**config.mk**
```make
export PLATFORM = ihp-sg13g2
export DESIGN_NAME = can_error_confinement
export DESIGN_NICKNAME = d
export VERILOG_FILES = /design/src/rtl/can_error_confinement.sv
export SDC_FILE = /design/constraint.sdc
export NUM_CORES = 1
export LEC_CHECK = 0
export ABC_CLOCK_PERIOD_IN_PS = 2350
export BUFFER_PORTS_ARGS = -buffer_cell sg13g2_buf_2
export CAP_MARGIN = 20
export CORE_UTILIZATION = 52
export CTS_CLUSTER_DIAMETER = 30
export DETAILED_ROUTE_END_ITERATION = 6
export PLACE_DENSITY = 0.77
export SETUP_SLACK_MARGIN = 0.2
export SYNTH_ARGS = -nofsm -noshare
export SYNTH_HDL_FRONTEND = slang
export SYNTH_SLANG_ARGS = --single-unit
```
**constraint.sdc**
```tcl
create_clock -name SP -period 2.35 [get_ports SP]
set_input_delay 0.1175 -clock SP [delete_from_list [all_inputs] [get_ports SP]]
set_output_delay 0.1175 -clock SP [all_outputs]
set_load 0.005 [all_outputs]
```
**src/rtl/can_error_confinement.sv**
```systemverilog
// ---------------------------------------------------------------------------
// can_error_confinement
//
// CAN fault-confinement block, clocked once per bit at the sample point.
//
// What it does:
//   - Merges N_ERR active-low error-detect sources into one error event.
//   - Keeps the transmit and receive error counters (TEC/REC).
//   - Derives the error-active, error-passive and bus-off state.
//   - Sequences the error flag, flag superposition and error delimiter on
//     the bus.
//   - Runs bus-off recovery, which needs RECOV_SEQ runs of 11 recessive
//     bits.
//
// Ports:
//   SP         in   sample-point clock, all state changes on its rising edge
//   reset      in   asynchronous active-high reset
//   err_n      in   [N_ERR] per-source error detect, active-low
//   is_tx      in   1 = node transmits the current frame, 0 = receiver
//   tx_ok      in   one-SP pulse, frame transmitted successfully
//   rx_ok      in   one-SP pulse, frame received successfully
//   bus_bit    in   sampled bus level, 0 = dominant
//   ERROR      out  active-low error pulse, one SP long
//   flag_bit   out  level to drive on the bus, 0 = dominant
//   err_src    out  [N_ERR] active-high copy of the sources of the last error
//   err_state  out  00 error-active, 01 error-passive, 10 bus-off
//   tec        out  [CNT_W] transmit error counter
//   rec        out  [CNT_W] receive error counter
// ---------------------------------------------------------------------------
module can_error_confinement #(
    parameter int N_ERR       = 4,
    parameter int FLAG_LEN    = 6,
    parameter int DELIM_LEN   = 8,
    parameter int CNT_W       = 9,
    parameter int PASSIVE_LIM = 128,
    parameter int BUSOFF_LIM  = 256,
    parameter int RECOV_SEQ   = 128
) (
    input  logic             SP,
    input  logic             reset,
    input  logic [N_ERR-1:0] err_n,
    input  logic             is_tx,
    input  logic             tx_ok,
    input  logic             rx_ok,
    input  logic             bus_bit,
    output logic             ERROR,
    output logic             flag_bit,
    output logic [N_ERR-1:0] err_src,
    output logic [1:0]       err_state,
    output logic [CNT_W-1:0] tec,
    output logic [CNT_W-1:0] rec
);

    localparam int FC_W    = (FLAG_LEN  > 1) ? $clog2(FLAG_LEN)  : 1;
    localparam int DC_W    = (DELIM_LEN > 1) ? $clog2(DELIM_LEN) : 1;
    localparam int OC_W    = (RECOV_SEQ > 1) ? $clog2(RECOV_SEQ) : 1;
    localparam int RUN_LEN = 11;
    localparam int RC_W    = 4;

    // Thresholds are compared one bit wider than the counters, so that a
    // limit equal to 2^CNT_W still works.
    localparam logic [CNT_W:0]   CNT_MAX     = {1'b0, {CNT_W{1'b1}}};
    localparam logic [CNT_W:0]   PASSIVE_THR = (CNT_W+1)'(PASSIVE_LIM);
    localparam logic [CNT_W:0]   BUSOFF_THR  = (CNT_W+1)'(BUSOFF_LIM);
    localparam logic [CNT_W-1:0] REC_RESTORE = CNT_W'(119);

    typedef enum logic [2:0] {
        ST_IDLE,
        ST_FLAG,
        ST_SUPERPOS,
        ST_DELIM,
        ST_BUSOFF
    } state_t;

    state_t            state_reg,     state_next;
    logic [FC_W-1:0]   flag_cnt_reg,  flag_cnt_next;
    logic [DC_W-1:0]   delim_cnt_reg, delim_cnt_next;
    logic [RC_W-1:0]   run_cnt_reg,   run_cnt_next;
    logic [OC_W-1:0]   occ_cnt_reg,   occ_cnt_next;
    logic [CNT_W-1:0]  tec_reg,       tec_next;
    logic [CNT_W-1:0]  rec_reg,       rec_next;
    logic              busoff_reg,    busoff_next;
    logic              dom_flag_reg,  dom_flag_next;
    logic              error_n_reg,   error_n_next;
    logic [N_ERR-1:0]  err_src_reg,   err_src_next;

    logic [N_ERR-1:0]  src_active;
    logic              err_event;
    logic [CNT_W-1:0]  tec_inc;
    logic [CNT_W-1:0]  rec_inc;

    function automatic logic [CNT_W-1:0] sat(input logic [CNT_W:0] v);
        return (v > CNT_MAX) ? CNT_MAX[CNT_W-1:0] : v[CNT_W-1:0];
    endfunction

    genvar gi;
    generate
        for (gi = 0; gi < N_ERR; gi++) begin : g_src
            assign src_active[gi] = ~err_n[gi];
        end
    endgenerate

    assign err_event = |src_active;
    assign tec_inc   = sat({1'b0, tec_reg} + (CNT_W+1)'(8));
    assign rec_inc   = sat({1'b0, rec_reg} + (CNT_W+1)'(1));

    assign err_state = busoff_reg ? 2'b10 :
                       (({1'b0, tec_reg} >= PASSIVE_THR) ||
                        ({1'b0, rec_reg} >= PASSIVE_THR)) ? 2'b01 : 2'b00;

    assign ERROR    = error_n_reg;
    assign flag_bit = ~((state_reg == ST_FLAG) && dom_flag_reg);
    assign err_src  = err_src_reg;
    assign tec      = tec_reg;
    assign rec      = rec_reg;

    always_comb begin
        state_next     = state_reg;
        flag_cnt_next  = flag_cnt_reg;
        delim_cnt_next = delim_cnt_reg;
        run_cnt_next   = run_cnt_reg;
        occ_cnt_next   = occ_cnt_reg;
        tec_next       = tec_reg;
        rec_next       = rec_reg;
        busoff_next    = busoff_reg;
        dom_flag_next  = dom_flag_reg;
        error_n_next   = 1'b1;
        err_src_next   = err_src_reg;

        case (state_reg)
            ST_IDLE: begin
                if (err_event) begin
                    // Flag polarity follows the confinement state the node
                    // was in when the error was seen, before this increment.
                    err_src_next  = src_active;
                    dom_flag_next = (err_state == 2'b00);
                    flag_cnt_next = '0;
                    if (is_tx) begin
                        tec_next = tec_inc;
                    end else begin
                        rec_next = rec_inc;
                    end
                    if (is_tx && ({1'b0, tec_inc} >= BUSOFF_THR)) begin
                        // Going bus-off: no flag and no ERROR pulse.
                        state_next   = ST_BUSOFF;
                        busoff_next  = 1'b1;
                        run_cnt_next = '0;
                        occ_cnt_next = '0;
                    end else begin
                        state_next   = ST_FLAG;
                        error_n_next = 1'b0;
                    end
                end else begin
                    if (tx_ok && (tec_reg != '0)) begin
                        tec_next = tec_reg - CNT_W'(1);
                    end
                    if (rx_ok) begin
                        if ({1'b0, rec_reg} >= PASSIVE_THR) begin
                            rec_next = REC_RESTORE;
                        end else if (rec_reg != '0) begin
                            rec_next = rec_reg - CNT_W'(1);
                        end
                    end
                end
            end

            ST_FLAG: begin
                if (flag_cnt_reg == FC_W'(FLAG_LEN - 1)) begin
                    state_next = ST_SUPERPOS;
                end else begin
                    flag_cnt_next = flag_cnt_reg + FC_W'(1);
                end
            end

            ST_SUPERPOS: begin
                // Other nodes may still be flagging. The first recessive
                // bit is already delimiter bit 1.
                if (bus_bit) begin
                    if (DELIM_LEN <= 1) begin
                        state_next = ST_IDLE;
                    end else begin
                        state_next     = ST_DELIM;
                        delim_cnt_next = DC_W'(1);
                    end
                end
            end

            ST_DELIM: begin
                if (bus_bit) begin
                    if (delim_cnt_reg == DC_W'(DELIM_LEN - 1)) begin
                        state_next = ST_IDLE;
                    end else begin
                        delim_cnt_next = delim_cnt_reg + DC_W'(1);
                    end
                end else begin
                    delim_cnt_next = '0;
                end
            end

            ST_BUSOFF: begin
                if (bus_bit) begin
                    if (run_cnt_reg == RC_W'(RUN_LEN - 1)) begin
                        run_cnt_next = '0;
                        if (occ_cnt_reg == OC_W'(RECOV_SEQ - 1)) begin
                            occ_cnt_next = '0;
                            tec_next     = '0;
                            rec_next     = '0;
                            busoff_next  = 1'b0;
                            state_next   = ST_IDLE;
                        end else begin
                            occ_cnt_next = occ_cnt_reg + OC_W'(1);
                        end
                    end else begin
                        run_cnt_next = run_cnt_reg + RC_W'(1);
                    end
                end else begin
                    run_cnt_next = '0;
                end
            end

            default: begin
                state_next = ST_IDLE;
            end
        endcase
    end

    always_ff @(posedge SP or posedge reset) begin
        if (reset) begin
            state_reg     <= ST_IDLE;
            flag_cnt_reg  <= '0;
            delim_cnt_reg <= '0;
            run_cnt_reg   <= '0;
            occ_cnt_reg   <= '0;
            tec_reg       <= '0;
            rec_reg       <= '0;
            busoff_reg    <= 1'b0;
            dom_flag_reg  <= 1'b0;
            error_n_reg   <= 1'b1;
            err_src_reg   <= '0;
        end else begin
            state_reg     <= state_next;
            flag_cnt_reg  <= flag_cnt_next;
            delim_cnt_reg <= delim_cnt_next;
            run_cnt_reg   <= run_cnt_next;
            occ_cnt_reg   <= occ_cnt_next;
            tec_reg       <= tec_next;
            rec_reg       <= rec_next;
            busoff_reg    <= busoff_next;
            dom_flag_reg  <= dom_flag_next;
            error_n_reg   <= error_n_next;
            err_src_reg   <= err_src_next;
        end
    end

endmodule

```
Yosys cells after proc, flatten, opt, wreduce, memory -nomap -nowiden
Cells that the tools add are included.
{"block": "totals", "reg_bits": 45, "wordCells": 128, "output_inout_bits": 26, "input_bits": 10}
{"block": "classes", "n_mux": 54, "magnitude_cmp": 5, "n_addsub": 8, "reduce_logical": 21, "bitwise": 5, "eq_ne": 24}
{"op": "$mux W9", "count": 13}
{"op": "$mux W3", "count": 14}
{"op": "$pmux W9 S2", "count": 2}
{"op": "$mux W7", "count": 5}
{"op": "$gt A10 B9 Y1 const B", "count": 2}
{"op": "$ge A9 B8 Y1 const B", "count": 2}
{"op": "$ne A2 B2 Y1 const B", "count": 9}
{"op": "$reduce_bool A9 Y1", "count": 2}
{"op": "$sub A9 B1 Y9 const B", "count": 2}
{"op": "$mux W4", "count": 4}
{"op": "$ne A3 B3 Y1 const B", "count": 5}
{"op": "$pmux W3 S5", "count": 1}
{"op": "$pmux W7 S2", "count": 1}
{"op": "$pmux W3 S2", "count": 2}
{"op": "$reduce_and A6 Y1", "count": 2}
{"op": "$add A9 B1 Y10 const B", "count": 1}
{"op": "$add A9 B4 Y10 const B", "count": 1}
{"op": "$eq A3 B3 Y1 const B", "count": 3}
{"op": "$ge A9 B9 Y1 const B", "count": 1}
{"op": "$mux W1", "count": 9}
{"op": "$reduce_and A3 Y1", "count": 3}
{"op": "$pmux W4 S2", "count": 1}
{"op": "$reduce_and A8 Y1", "count": 1}
{"op": "$add A7 B1 Y7 const B", "count": 1}
{"op": "other kinds (20)", "count": 30}

Depth between registers and ports, before layout
Gate-level depths: netlist of run 1.
{"block": "logic_depth", "ltp_word": 8, "depth_mapped": 8, "ltp_nobuf": 6}

Worst setup path before layout of run 1
No wires, ideal clock.
{"block": "synth_timing", "path_type": "register -> register", "startpoint": "register run_cnt_reg[1]", "endpoint": "register tec_reg[1] (netlist: tec[1])", "arrival_time_ns": 1.143, "setup_ns": 0.127, "period_less_slack_ns": 1.270, "stages_incl_launch_ff": 8, "setup_slack_ns": 1.080, "cell_sequence": "dfrbpq_1 -> nand3b_1 -> or4_1 -> a21oi_2 -> nor2b_2 -> buf_8 -> nand2_2 -> a22oi_1"}
{"block": "synth_between", "elab_chain_cells": 3}
{"element": "start, declared", "line": "78", "text": "logic [RC_W-1:0] run_cnt_reg, run_cnt_next;"}
{"element": "start signal, assigned", "line": "244", "text": "run_cnt_reg <= run_cnt_next;"}
{"element": "$eq A4 B4 Y1", "line": "202", "text": "if (run_cnt_reg == RC_W'(RUN_LEN - 1)) begin"}
{"element": "$ne A2 B2 Y1 (no line)"}
{"element": "$reduce_and A6 Y1 (no line)"}
{"element": "end signal, assigned", "line": "246", "text": "tec_reg <= tec_next;"}
{"element": "end, declared", "line": "80", "text": "logic [CNT_W-1:0] tec_reg, tec_next;"}
No other way between the ends.
A chain may end at the register's enable or synchronous reset.

Final worst setup path of run 1
{"block": "layout_timing", "startpoint": "register run_cnt_reg[2]", "endpoint": "register tec_reg[5] (netlist: tec[5])"}
Same word-level chain as after synthesis.

==> impl_metrics.py, run 1 <==
metrics = {
    "floorplan": {
        "ios": 36,
        "std_cell_rows": 26,
        "dieArea_sq_um": 18300,
        "dieWidth_um": 135,
        "start_util": 0.532,
        "nWellTaps": 0,
        "die_h_um": 135,
        "fp.coreArea_sq_um": 9810,
    },
    "placed_design": {
        "place_inst": 409,
        "gp_congestion": 0.515,
        "dp_hpwl_um": 7390,
        "io_buffers": 35,
    },
    "setup_path": {
        "cp.required_ns": 2.46,
        "r2r_end": "tec[5]$_DFFE_PP0P_",
        "crit_end": "tec[5]$_DFFE_PP0P_",
        "rr_worst_depth": 8,
        "critPathLaunch": "run_cnt_reg[2]$_DFFE_PP0P_",
        "critPathKind": "register to register",
        "start_kind": "register",
        "r2r-start": "run_cnt_reg[2]$_DFFE_PP0P_",
        "crit_fanout": 8,
        "arrival_ns": 1.81,
        "crit_path_end_kind": "register",
        "worst-r2r-setup-slack_ns": 0.64,
    },
    "timing": {
        "worst_pin_slew_ns": 0.407,
        "slew_headroom": 0.838,
        "setup_viol_count_final": 0,
        "finClkSkew_ns": 0.0112,
        "finalCritPeriodShare": 0.727,
        "drv_fanout": 0,
        "fin_crit_ns": 1.71,
        "final_hold_viol_count": 0,
        "tns_ns": 0,
        "max_freq_mhz": 586,
        "drv_slew": 0,
        "rsz0062_at_grt": "false",
    },
    "power_and_ir_drop": {
        "p_per_area_nw_per_um2": 296,
        "leakage_nw": 279,
        "finalPower_mw": 1.69,
        "worst_ir_drop_vdd_mv": 2.32,
    },
    "global_route": {
        "grt_pass1_vias": 2676,
        "grt_antenna_before_repair": 0,
        "grt_max_degree": 9,
        "grt_pass1_wl_um": 15700,
        "track_usage": 0.0759,
        "grt_overflow": 0,
    },
    "logic_synthesis": {
        "yosysTopAreaCellShare": 0.422,
        "ys_seq_area_frac": 0.422,
        "synth_top_cell_by_area": "dfrbpq_1",
        "synth_flop_cell": "dfrbpq_1",
        "synthSimpleGateAreaFrac": 0.290,
        "synth_commonest_cells": "dfrbpq_1 (45), o21ai_1 (45), a21oi_1 (39), nand2_1 (36), nor2_1 (28)",
        "synth_comb_area_leader": "simple AND/OR/NAND/NOR gates",
        "postSynthRegisterBits": 45,
        "synth_compound_area_frac": 0.211,
        "synth_area_per_cell_sq_um": 14.3,
        "synthMuxAreaShare": 0.0139,
        "synth_fp_nets": 374,
        "synth_area_leaders": "dfrbpq_1 (42%), o21ai_1 (7.8%), a21oi_1 (6.8%)",
        "yosys_warnings": 1,
        "synth_cell_types": 34,
        "syn_inst": 364,
        "yosys.area_share.xor_xnor": 0.00834,
        "syn_area_sq_um": 5220,
    },
    "cts": {
        "postCtsSetupRepairBufs": 0,
        "cts_buffers": 9,
        "ctsLongestPathBuffers": 2,
        "cts_tree": "built",
        "insertion_delay_ns": 0.24,
        "clkSinkCount": 45,
        "path_clk_slew_ns": 0.05,
        "root_buffer": "buf_4",
        "cts_resized": 0,
        "hold_buffers": 0,
        "h-tree-depth": 3,
    },
    "routing": {
        "routed_wl_um": 9680,
        "drc": 0,
        "postRouteAntennaNets": 0,
        "wire_per_inst_um": 23.0,
        "num_vias": 2763,
        "vias_per_cell": 6.56,
        "drt_iter0_markers": 298,
        "dr.pass1.iters": 4,
    },
    "cells_and_area": {
        "syn_to_final_growth_pct": 9.00,
        "layout-drive-gt1-share": 0.124,
        "seq_area_sq_um": 2200,
        "fin_nets": 430,
        "n_fill_cell": 559,
        "final_cells": 421,
        "antenna_cells": 0,
        "multiInputGateArea_sq_um": 2730,
    },
    "worst_hold_path": {
        "hold_path_class": "input pin to register",
    },
    "run_status": {
        "outcome": "complete, no violations",
    },
    "flow_run": {
        "maxCapViolations": 0,
    },
}
-- cell families (layout without fill, tap and decap cells) --
logic type,Yosys count,count (layout)
AND/OR/NAND/NOR,167,167
AO/OA/AOI/OAI,111,111
flip-flops,45,45
buffers and inverters,34,91
multiplexers,4,4
XOR/XNOR,3,3
-- critical path, cell delays in order (launching register included) --
cell and delay [ns]:
dfrbpq_1 0.24, nand3b_1 0.22, or4_1 0.28, a21oi_2 0.13, nor2b_2 0.22, buf_1 0.18, buf_1 0.16, a21oi_1 0.09
a21oi_1 0.08
-- cells in the final DEF (no fill, tap or decap), types with 3 or more instances in the layout --
cell type and count:
nand3b_1 4, nor2b_1 5, a21oi_2 3, o21ai_1 45
buf_1 29, dfrbpq_1 45, and3_1 6, mux2_1 4
nor4_1 6, nand4_1 10, inv_1 18, and2_1 14
or3_1 3, or2_1 6, buf_2 35, nor2_1 28
a21oi_1 39, nand2_1 36, a22oi_1 8, nor3_1 11
buf_4 9, nand3_1 20, nand2b_1 9, a221oi_1 3
a21o_1 13
-- power breakdown --
| group | switching (mW) | internal [mW] |
|---|---|---|
| clock | 0.175 | 0.145 |
| sequential | 0.0497 | 1.11 |
| combinational | 0.115 | 0.0884 |
-- per-stage QoR --
| stage | hold slack [ns] | utilization | instance area [sq um] | worst slack [ns] |
|---|---|---|---|---|
| after floorplan | 0.190 | - | 5220 | 1.08 |
| after global placement | 0.263 | 0.565 | 5540 | 0.754 |
| after detailed placement | 0.277 | 0.565 | 5540 | 0.694 |
| after CTS | 0.00807 | 0.580 | 5690 | 0.670 |
| after global routing | 0.00459 | 0.580 | 5690 | 0.534 |
| final | 0.0240 | 0.580 | 5690 | 0.642 |
-- layer usage --
layer / track usage / wire, um
Metal5: 0 / 42
Metal4: 0.000259 / 498
Metal2: 0.197 / 4810
Metal3: 0.116 / 4330
-- layout make-up --
type | instances | share of cell area
Multi-Input combinational cell | 285 | 0.480
Inverter | 15 | 0.0143
Sequential cell | 45 | 0.387
Timing Repair Buffer | 64 | 0.0928
Clock inverter | 3 | 0.00287
Clock buffer | 9 | 0.0230
-- worst min path at each step --
stage | startpoint | to | slack [ns] | cells past startpoint
floorplan | err_n[0] | err_src[0]$_DFFE_PP0P_ | 0.19 | 1
global placement | err_n[0] | err_src[0]$_DFFE_PP0P_ | 0.26 | 2
detailed placement | err_n[2] | err_src[2]$_DFFE_PP0P_ | 0.28 | 2
CTS | err_n[2] | err_src[2]$_DFFE_PP0P_ | 0.008 | 2
global route | err_n[0] | err_src[0]$_DFFE_PP0P_ | 0.005 | 2
finish | err_n[2] | err_src[2]$_DFFE_PP0P_ | 0.02 | 2
Power figures use the tool's default switching activity.
==> run 2, diff against run 1 <==
--- a/config.mk
+++ b/config.mk
@@ -5,13 +5,13 @@
 export SDC_FILE = /design/constraint.sdc
 export NUM_CORES = 1
 export LEC_CHECK = 0
-export ABC_CLOCK_PERIOD_IN_PS = 2350
+export ABC_CLOCK_PERIOD_IN_PS = 1370
 export BUFFER_PORTS_ARGS = -buffer_cell sg13g2_buf_2
 export CAP_MARGIN = 20
 export CORE_UTILIZATION = 52
 export CTS_CLUSTER_DIAMETER = 30
 export DETAILED_ROUTE_END_ITERATION = 6
-export PLACE_DENSITY = 0.77
+export PLACE_DENSITY = 0.8
 export SETUP_SLACK_MARGIN = 0.2
 export SYNTH_ARGS = -nofsm -noshare
 export SYNTH_HDL_FRONTEND = slang
==> constraint.sdc (replaced) <==
create_clock -name SP -period 1.37 [get_ports SP]
set_input_delay 0.0685 -clock SP [delete_from_list [all_inputs] [get_ports SP]]
set_output_delay 0.0685 -clock SP [all_outputs]
set_load 0.005 [all_outputs]
==> run 2 against run 1 <==
Effect of this change: combinational power grew 110%; highest routed layer unchanged; cell count rose by 18%; worst hold slack improved by 0.047 ns; flip-flop and latch count is the same; design area grew 15%; critical path depth stayed put; critical path type unchanged.
==> impl_metrics.py, run 2 (synthesized netlist as in run 1, its figures left out) <==
metrics = {
    "floorplan": {
        "dieWidth_um": 135,
        "dieArea_sq_um": 18300,
        "die_h_um": 135,
        "ios": 36,
        "nWellTaps": 0,
        "std_cell_rows": 26,
        "start_util": 0.532,
        "fp.coreArea_sq_um": 9810,
    },
    "global_route": {
        "grt_overflow": 0,
        "grt_antenna_before_repair": 0,
        "grt_pass1_wl_um": 18100,
        "grt_max_degree": 9,
        "track_usage": 0.0875,
        "grt_pass1_vias": 2937,
    },
    "placed_design": {
        "io_buffers": 35,
        "preCtsSetupSlack_ns": 0.0192,
        "place_inst": 427,
        "dp_hpwl_um": 7900,
        "postPlaceCellArea_sq_um": 5710,
        "gp_congestion": 0.521,
    },
    "power_and_ir_drop": {
        "worst_ir_drop_vdd_mv": 6.23,
        "leakage_nw": 240,
        "p_per_area_nw_per_um2": 459,
        "finalPower_mw": 3.01,
    },
    "timing": {
        "tns_ns": 0,
        "finClkSkew_ns": 0.0124,
        "slew_headroom": 0.895,
        "final_hold_viol_count": 0,
        "fin_crit_ns": 1.25,
        "worst_pin_slew_ns": 0.262,
        "rsz0062_at_grt": "true",
        "setup_viol_count_final": 0,
        "max_freq_mhz": 798,
        "finalCritPeriodShare": 0.914,
        "drv_slew": 0,
        "finalWorstSetupSlack_ns": 0.117,
        "drv_fanout": 0,
        "whs_ns": 0.0709,
    },
    "cells_and_area": {
        "fin_nets": 503,
        "final_util": 0.668,
        "final_cells": 497,
        "final_common_cell": "buf_1",
        "n_fill_cell": 504,
        "mostFrequentLayoutCells": "buf_1 (81), buf_2 (49), o21ai_1 (45)",
        "layout-drive-gt1-share": 0.239,
        "fin_area_sq_um": 6560,
        "syn_to_final_growth_pct": 25.7,
        "antenna_cells": 0,
    },
    "setup_path": {
        "r2r_end": "tec[1]$_DFFE_PP0P_",
        "crit_path_end_kind": "register",
        "arrival_ns": 1.37,
        "worst-r2r-setup-slack_ns": 0.12,
        "critPathKind": "register to register",
        "path_cells": "nand4_1, or4_1, a21oi_2, nor2b_2, buf_2, buf_8, nand2_2, a22oi_1",
        "critPathLaunch": "occ_cnt_reg[3]$_DFFE_PP0P_",
        "rr_worst_depth": 8,
        "slowest_stage": "or4_1",
        "cp.required_ns": 1.48,
        "start_kind": "register",
        "r2r-start": "occ_cnt_reg[3]$_DFFE_PP0P_",
        "crit_fanout": 5,
        "critPathMaxStageDelay_ns": 0.23,
    },
    "routing": {
        "postRouteAntennaNets": 0,
        "routed_wl_um": 11600,
        "dr.pass1.iters": 5,
        "wire_per_inst_um": 23.3,
        "num_vias": 3197,
        "drc": 0,
        "vias_per_cell": 6.43,
        "drt_iter0_markers": 237,
    },
    "flow_run": {
        "maxCapViolations": 0,
    },
    "worst_hold_path": {
        "hold_path_class": "input pin to register",
        "hold_end": "run_cnt_reg[3]$_DFFE_PP0P_",
        "min_path_cells": 3,
        "hp-start": "bus_bit",
    },
    "cts": {
        "root_buffer": "buf_4",
        "cts_buffers": 9,
        "ctsLongestPathBuffers": 2,
        "h-tree-depth": 3,
        "clkSinkCount": 45,
        "cts_tree": "built",
        "path_clk_slew_ns": 0.05,
        "insertion_delay_ns": 0.24,
    },
    "run_status": {
        "outcome": "complete, no violations",
    },
}
## run 2: timing repair
action                                  4_1_cts  5_1_grt
resized for setup                            24       30
endpoints found under the hold margin         4        0
endpoints found under the setup margin       33       40
pin swaps                                     6       20
hold buffers                                  4        0
setup buffers                                29       22
## run 2: cell type report
cell class              count  area [sq um]  share of cell area
multi-input cells         285          2880               0.438
inverters                  15          83.5              0.0127
flip-flops and latches     45          2240               0.342
repair buffers            137          1190               0.181
clock inverters             3          16.3             0.00249
clock buffers              12           152              0.0232
## run 2: where the power goes
group | total, mW | internal, mW | switching, mW
Sequential | 2.00 | 1.92 | 0.0848
Combinational | 0.420 | 0.189 | 0.231
Clock | 0.592 | 0.273 | 0.319
Total | 3.01 | 2.38 | 0.635
## run 2: per-layer routing
layer,GRT usage,vias to the layer above,routed length [um]
Metal1,-,1589,-
Metal2,0.237,1475,6120
Metal3,0.125,131,4720
Metal4,0.00233,2,743
Metal5,0,-,1
## run 2: worst max-delay path by stage
stage	slack [ns]	end
detailed placement	0.02	tec[2]$_DFFE_PP0P_
global route	0.05	tec[2]$_DFFE_PP0P_
floorplan	0.16	tec[2]$_DFFE_PP0P_
global placement	0.05	tec[2]$_DFFE_PP0P_
CTS	0.14	tec[2]$_DFFE_PP0P_
finish	0.12	tec[1]$_DFFE_PP0P_
## run 2: critical path, delay by kind of cell (launching register included)
kind                   cells  cell delay (ns)
AND/OR/NAND/NOR            4             0.60
buffers and inverters      2             0.20
AO/OA/AOI/OAI              2             0.16
flip-flops                 1             0.19
==> run 3, diff against run 2 <==
--- a/config.mk
+++ b/config.mk
@@ -5,7 +5,7 @@
 export SDC_FILE = /design/constraint.sdc
 export NUM_CORES = 1
 export LEC_CHECK = 0
-export ABC_CLOCK_PERIOD_IN_PS = 1370
+export ABC_CLOCK_PERIOD_IN_PS = 1100
 export BUFFER_PORTS_ARGS = -buffer_cell sg13g2_buf_2
 export CAP_MARGIN = 20
 export CORE_UTILIZATION = 52
==> constraint.sdc (replaced) <==
create_clock -name SP -period 1.1 [get_ports SP]
set_input_delay 0.055 -clock SP [delete_from_list [all_inputs] [get_ports SP]]
set_output_delay 0.055 -clock SP [all_outputs]
set_load 0.005 [all_outputs]
==> run 3 against run 2 <==
Effect of this change: the flow now finishes with violations (negative setup slack); global-route usage grew 0.23 points; sequential share of layout area shrank 2.4 points; power grew 27%; count of clock-buffer cells in the layout grew 1; core utilization grew 5.0 points; register-to-register slack lost 0.24 ns; flip-flop and latch count is the same; critical path depth shrank 1; first-iteration DRC count grew 49%; design area grew 7.4%; worst hold slack lost 0.037 ns; critical endpoint is now tec[8]$_DFFE_PP0P_.
==> impl_metrics.py, run 3 (synthesized netlist as in run 1, its figures left out) <==
metrics = {
    "cells_and_area": {
        "final_util": 0.718,
        "fin_nets": 535,
        "n_fill_cell": 466,
        "final_common_cell": "buf_1",
        "layout-drive-gt1-share": 0.306,
        "syn_to_final_growth_pct": 35.0,
        "final_cells": 530,
        "mostFrequentLayoutCells": "buf_1 (105), buf_2 (54), o21ai_1 (45)",
        "antenna_cells": 0,
    },
    "placed_design": {
        "dp_hpwl_um": 8570,
        "gp_congestion": 0.473,
        "io_buffers": 35,
        "place_inst": 486,
    },
    "timing": {
        "finClkSkew_ns": 0.0136,
        "whs_ns": 0.0338,
        "tns_ns": -1.96,
        "final_hold_viol_count": 0,
        "drv_slew": 0,
        "finalCritPeriodShare": 1.11,
        "drv_fanout": 0,
        "worst_pin_slew_ns": 0.241,
        "max_freq_mhz": 821,
        "rsz0062_at_grt": "true",
        "setup_viol_count_final": 27,
        "slew_headroom": 0.904,
        "fin_crit_ns": 1.22,
        "finalWorstSetupSlack_ns": -0.118,
    },
    "setup_path": {
        "crit_path_end_kind": "register",
        "slowest_stage": "or4_1",
        "start_kind": "register",
        "critPathKind": "register to register",
        "crit_fanout": 4,
        "path_buf_inv": 1,
        "rr_worst_depth": 7,
        "cp.required_ns": 1.22,
        "path_delay_family": "simple AND/OR/NAND/NOR gates",
        "arrival_ns": 1.34,
        "worst-r2r-setup-slack_ns": -0.12,
        "r2r-start": "occ_cnt_reg[0]$_DFFE_PP0P_",
        "r2r_end": "tec[8]$_DFFE_PP0P_",
        "path_cells": "nand4_1, or4_1, a21oi_2, nor2b_2, buf_1, nand2_2, a21o_1",
        "critPathMaxStageDelay_ns": 0.21,
    },
    "routing": {
        "wire_per_inst_um": 22.6,
        "drt_iter0_markers": 354,
        "num_vias": 3257,
        "dr.pass1.iters": 4,
        "drc": 0,
        "postRouteAntennaNets": 0,
        "vias_per_cell": 6.15,
        "routed_wl_um": 12000,
    },
    "cts": {
        "clkSinkCount": 45,
        "cts_buffers": 9,
        "cts_tree": "built",
        "hold_buffers": 0,
        "insertion_delay_ns": 0.24,
        "root_buffer": "buf_4",
        "path_clk_slew_ns": 0.05,
        "h-tree-depth": 3,
        "ctsLongestPathBuffers": 2,
    },
    "power_and_ir_drop": {
        "finalPower_mw": 3.83,
        "leakage_nw": 222,
        "worst_ir_drop_vdd_mv": 5.76,
        "p_per_area_nw_per_um2": 543,
    },
    "global_route": {
        "grt_overflow": 0,
        "grt_max_degree": 9,
        "track_usage": 0.0898,
        "grt_pass1_vias": 3061,
        "grt_antenna_before_repair": 0,
        "grt_pass1_wl_um": 18700,
    },
    "run_status": {
        "outcome": "finished, violations left",
        "violations": "negative setup slack",
    },
    "worst_hold_path": {
        "min_path_cells": 3,
        "hp-start": "err_n[0]",
        "hold_path_class": "input pin to register",
        "hold_end": "err_src[0]$_DFFE_PP0P_",
    },
    "floorplan": {
        "dieWidth_um": 135,
        "dieArea_sq_um": 18300,
        "nWellTaps": 0,
        "ios": 36,
        "die_h_um": 135,
        "std_cell_rows": 26,
        "start_util": 0.532,
        "fp.coreArea_sq_um": 9810,
    },
    "flow_run": {
        "maxCapViolations": 0,
    },
}
==> run 3: power by group <==
group          internal, mW  switching (mW)
clock                 0.350           0.390
combinational         0.280           0.323
sequential             2.39          0.0982
total                  3.02           0.811
==> run 3: tightest hold or removal path: cells and delay by family <==
| kind | cells | cell delay [ns] |
|---|---|---|
| buffers and inverters | 2 | 0.13 |
| AOI/OAI and AO/OA | 1 | 0.05 |
==> run 3: cell type report <==
class	count	area (sq um)	area share
Inverter	15	90.7	0.0129
Sequential cell	45	2240	0.317
Clock buffer	13	160	0.0227
Multi-Input combinational cell	285	3010	0.427
Clock inverter	3	16.3	0.00232
Timing Repair Buffer	169	1530	0.218
==> run 3: worst max-delay path by stage <==
stage / start / endpoint / cells after the start
3_5_place_dp: occ_cnt_reg[0]$_DFFE_PP0P_ / tec[0]$_DFFE_PP0P_ / 7
3_3_place_gp: occ_cnt_reg[0]$_DFFE_PP0P_ / tec[5]$_DFFE_PP0P_ / 7
6_report: occ_cnt_reg[0]$_DFFE_PP0P_ / tec[8]$_DFFE_PP0P_ / 7
2_1_floorplan: occ_cnt_reg[0]$_DFFE_PP0P_ / tec[2]$_DFFE_PP0P_ / 7
5_1_grt: run_cnt_reg[2]$_DFFE_PP0P_ / tec[8]$_DFFE_PP0P_ / 7
4_1_cts: run_cnt_reg[2]$_DFFE_PP0P_ / tec[8]$_DFFE_PP0P_ / 7
==> run 3: what timing repair did <==
item                                    in CTS  in global routing
setup buffers                               17                 11
pin swaps                                   21                 24
gates resized for setup                     52                 28
endpoints found under the setup margin      45                 48
gates cloned                                 0                  0
==> run 3: layer usage <==
| layer | track usage | share of wire | wire [um] |
|---|---|---|---|
| Metal3 | 0.129 | 0.41 | 4890 |
| Metal5 | 0 | 0 | 0 |
| Metal2 | 0.244 | 0.55 | 6570 |
| Metal4 | 0.000259 | 0.042 | 498 |
==> run 3: stage by stage <==
step                instance area [sq um]  setup slack (ns)
finish                               7050            -0.118
global route                         7050            -0.207
CTS                                  6840            -0.116
detailed placement                   6240            -0.141
global placement                     6240           -0.0835
floorplan                            5360            -0.106
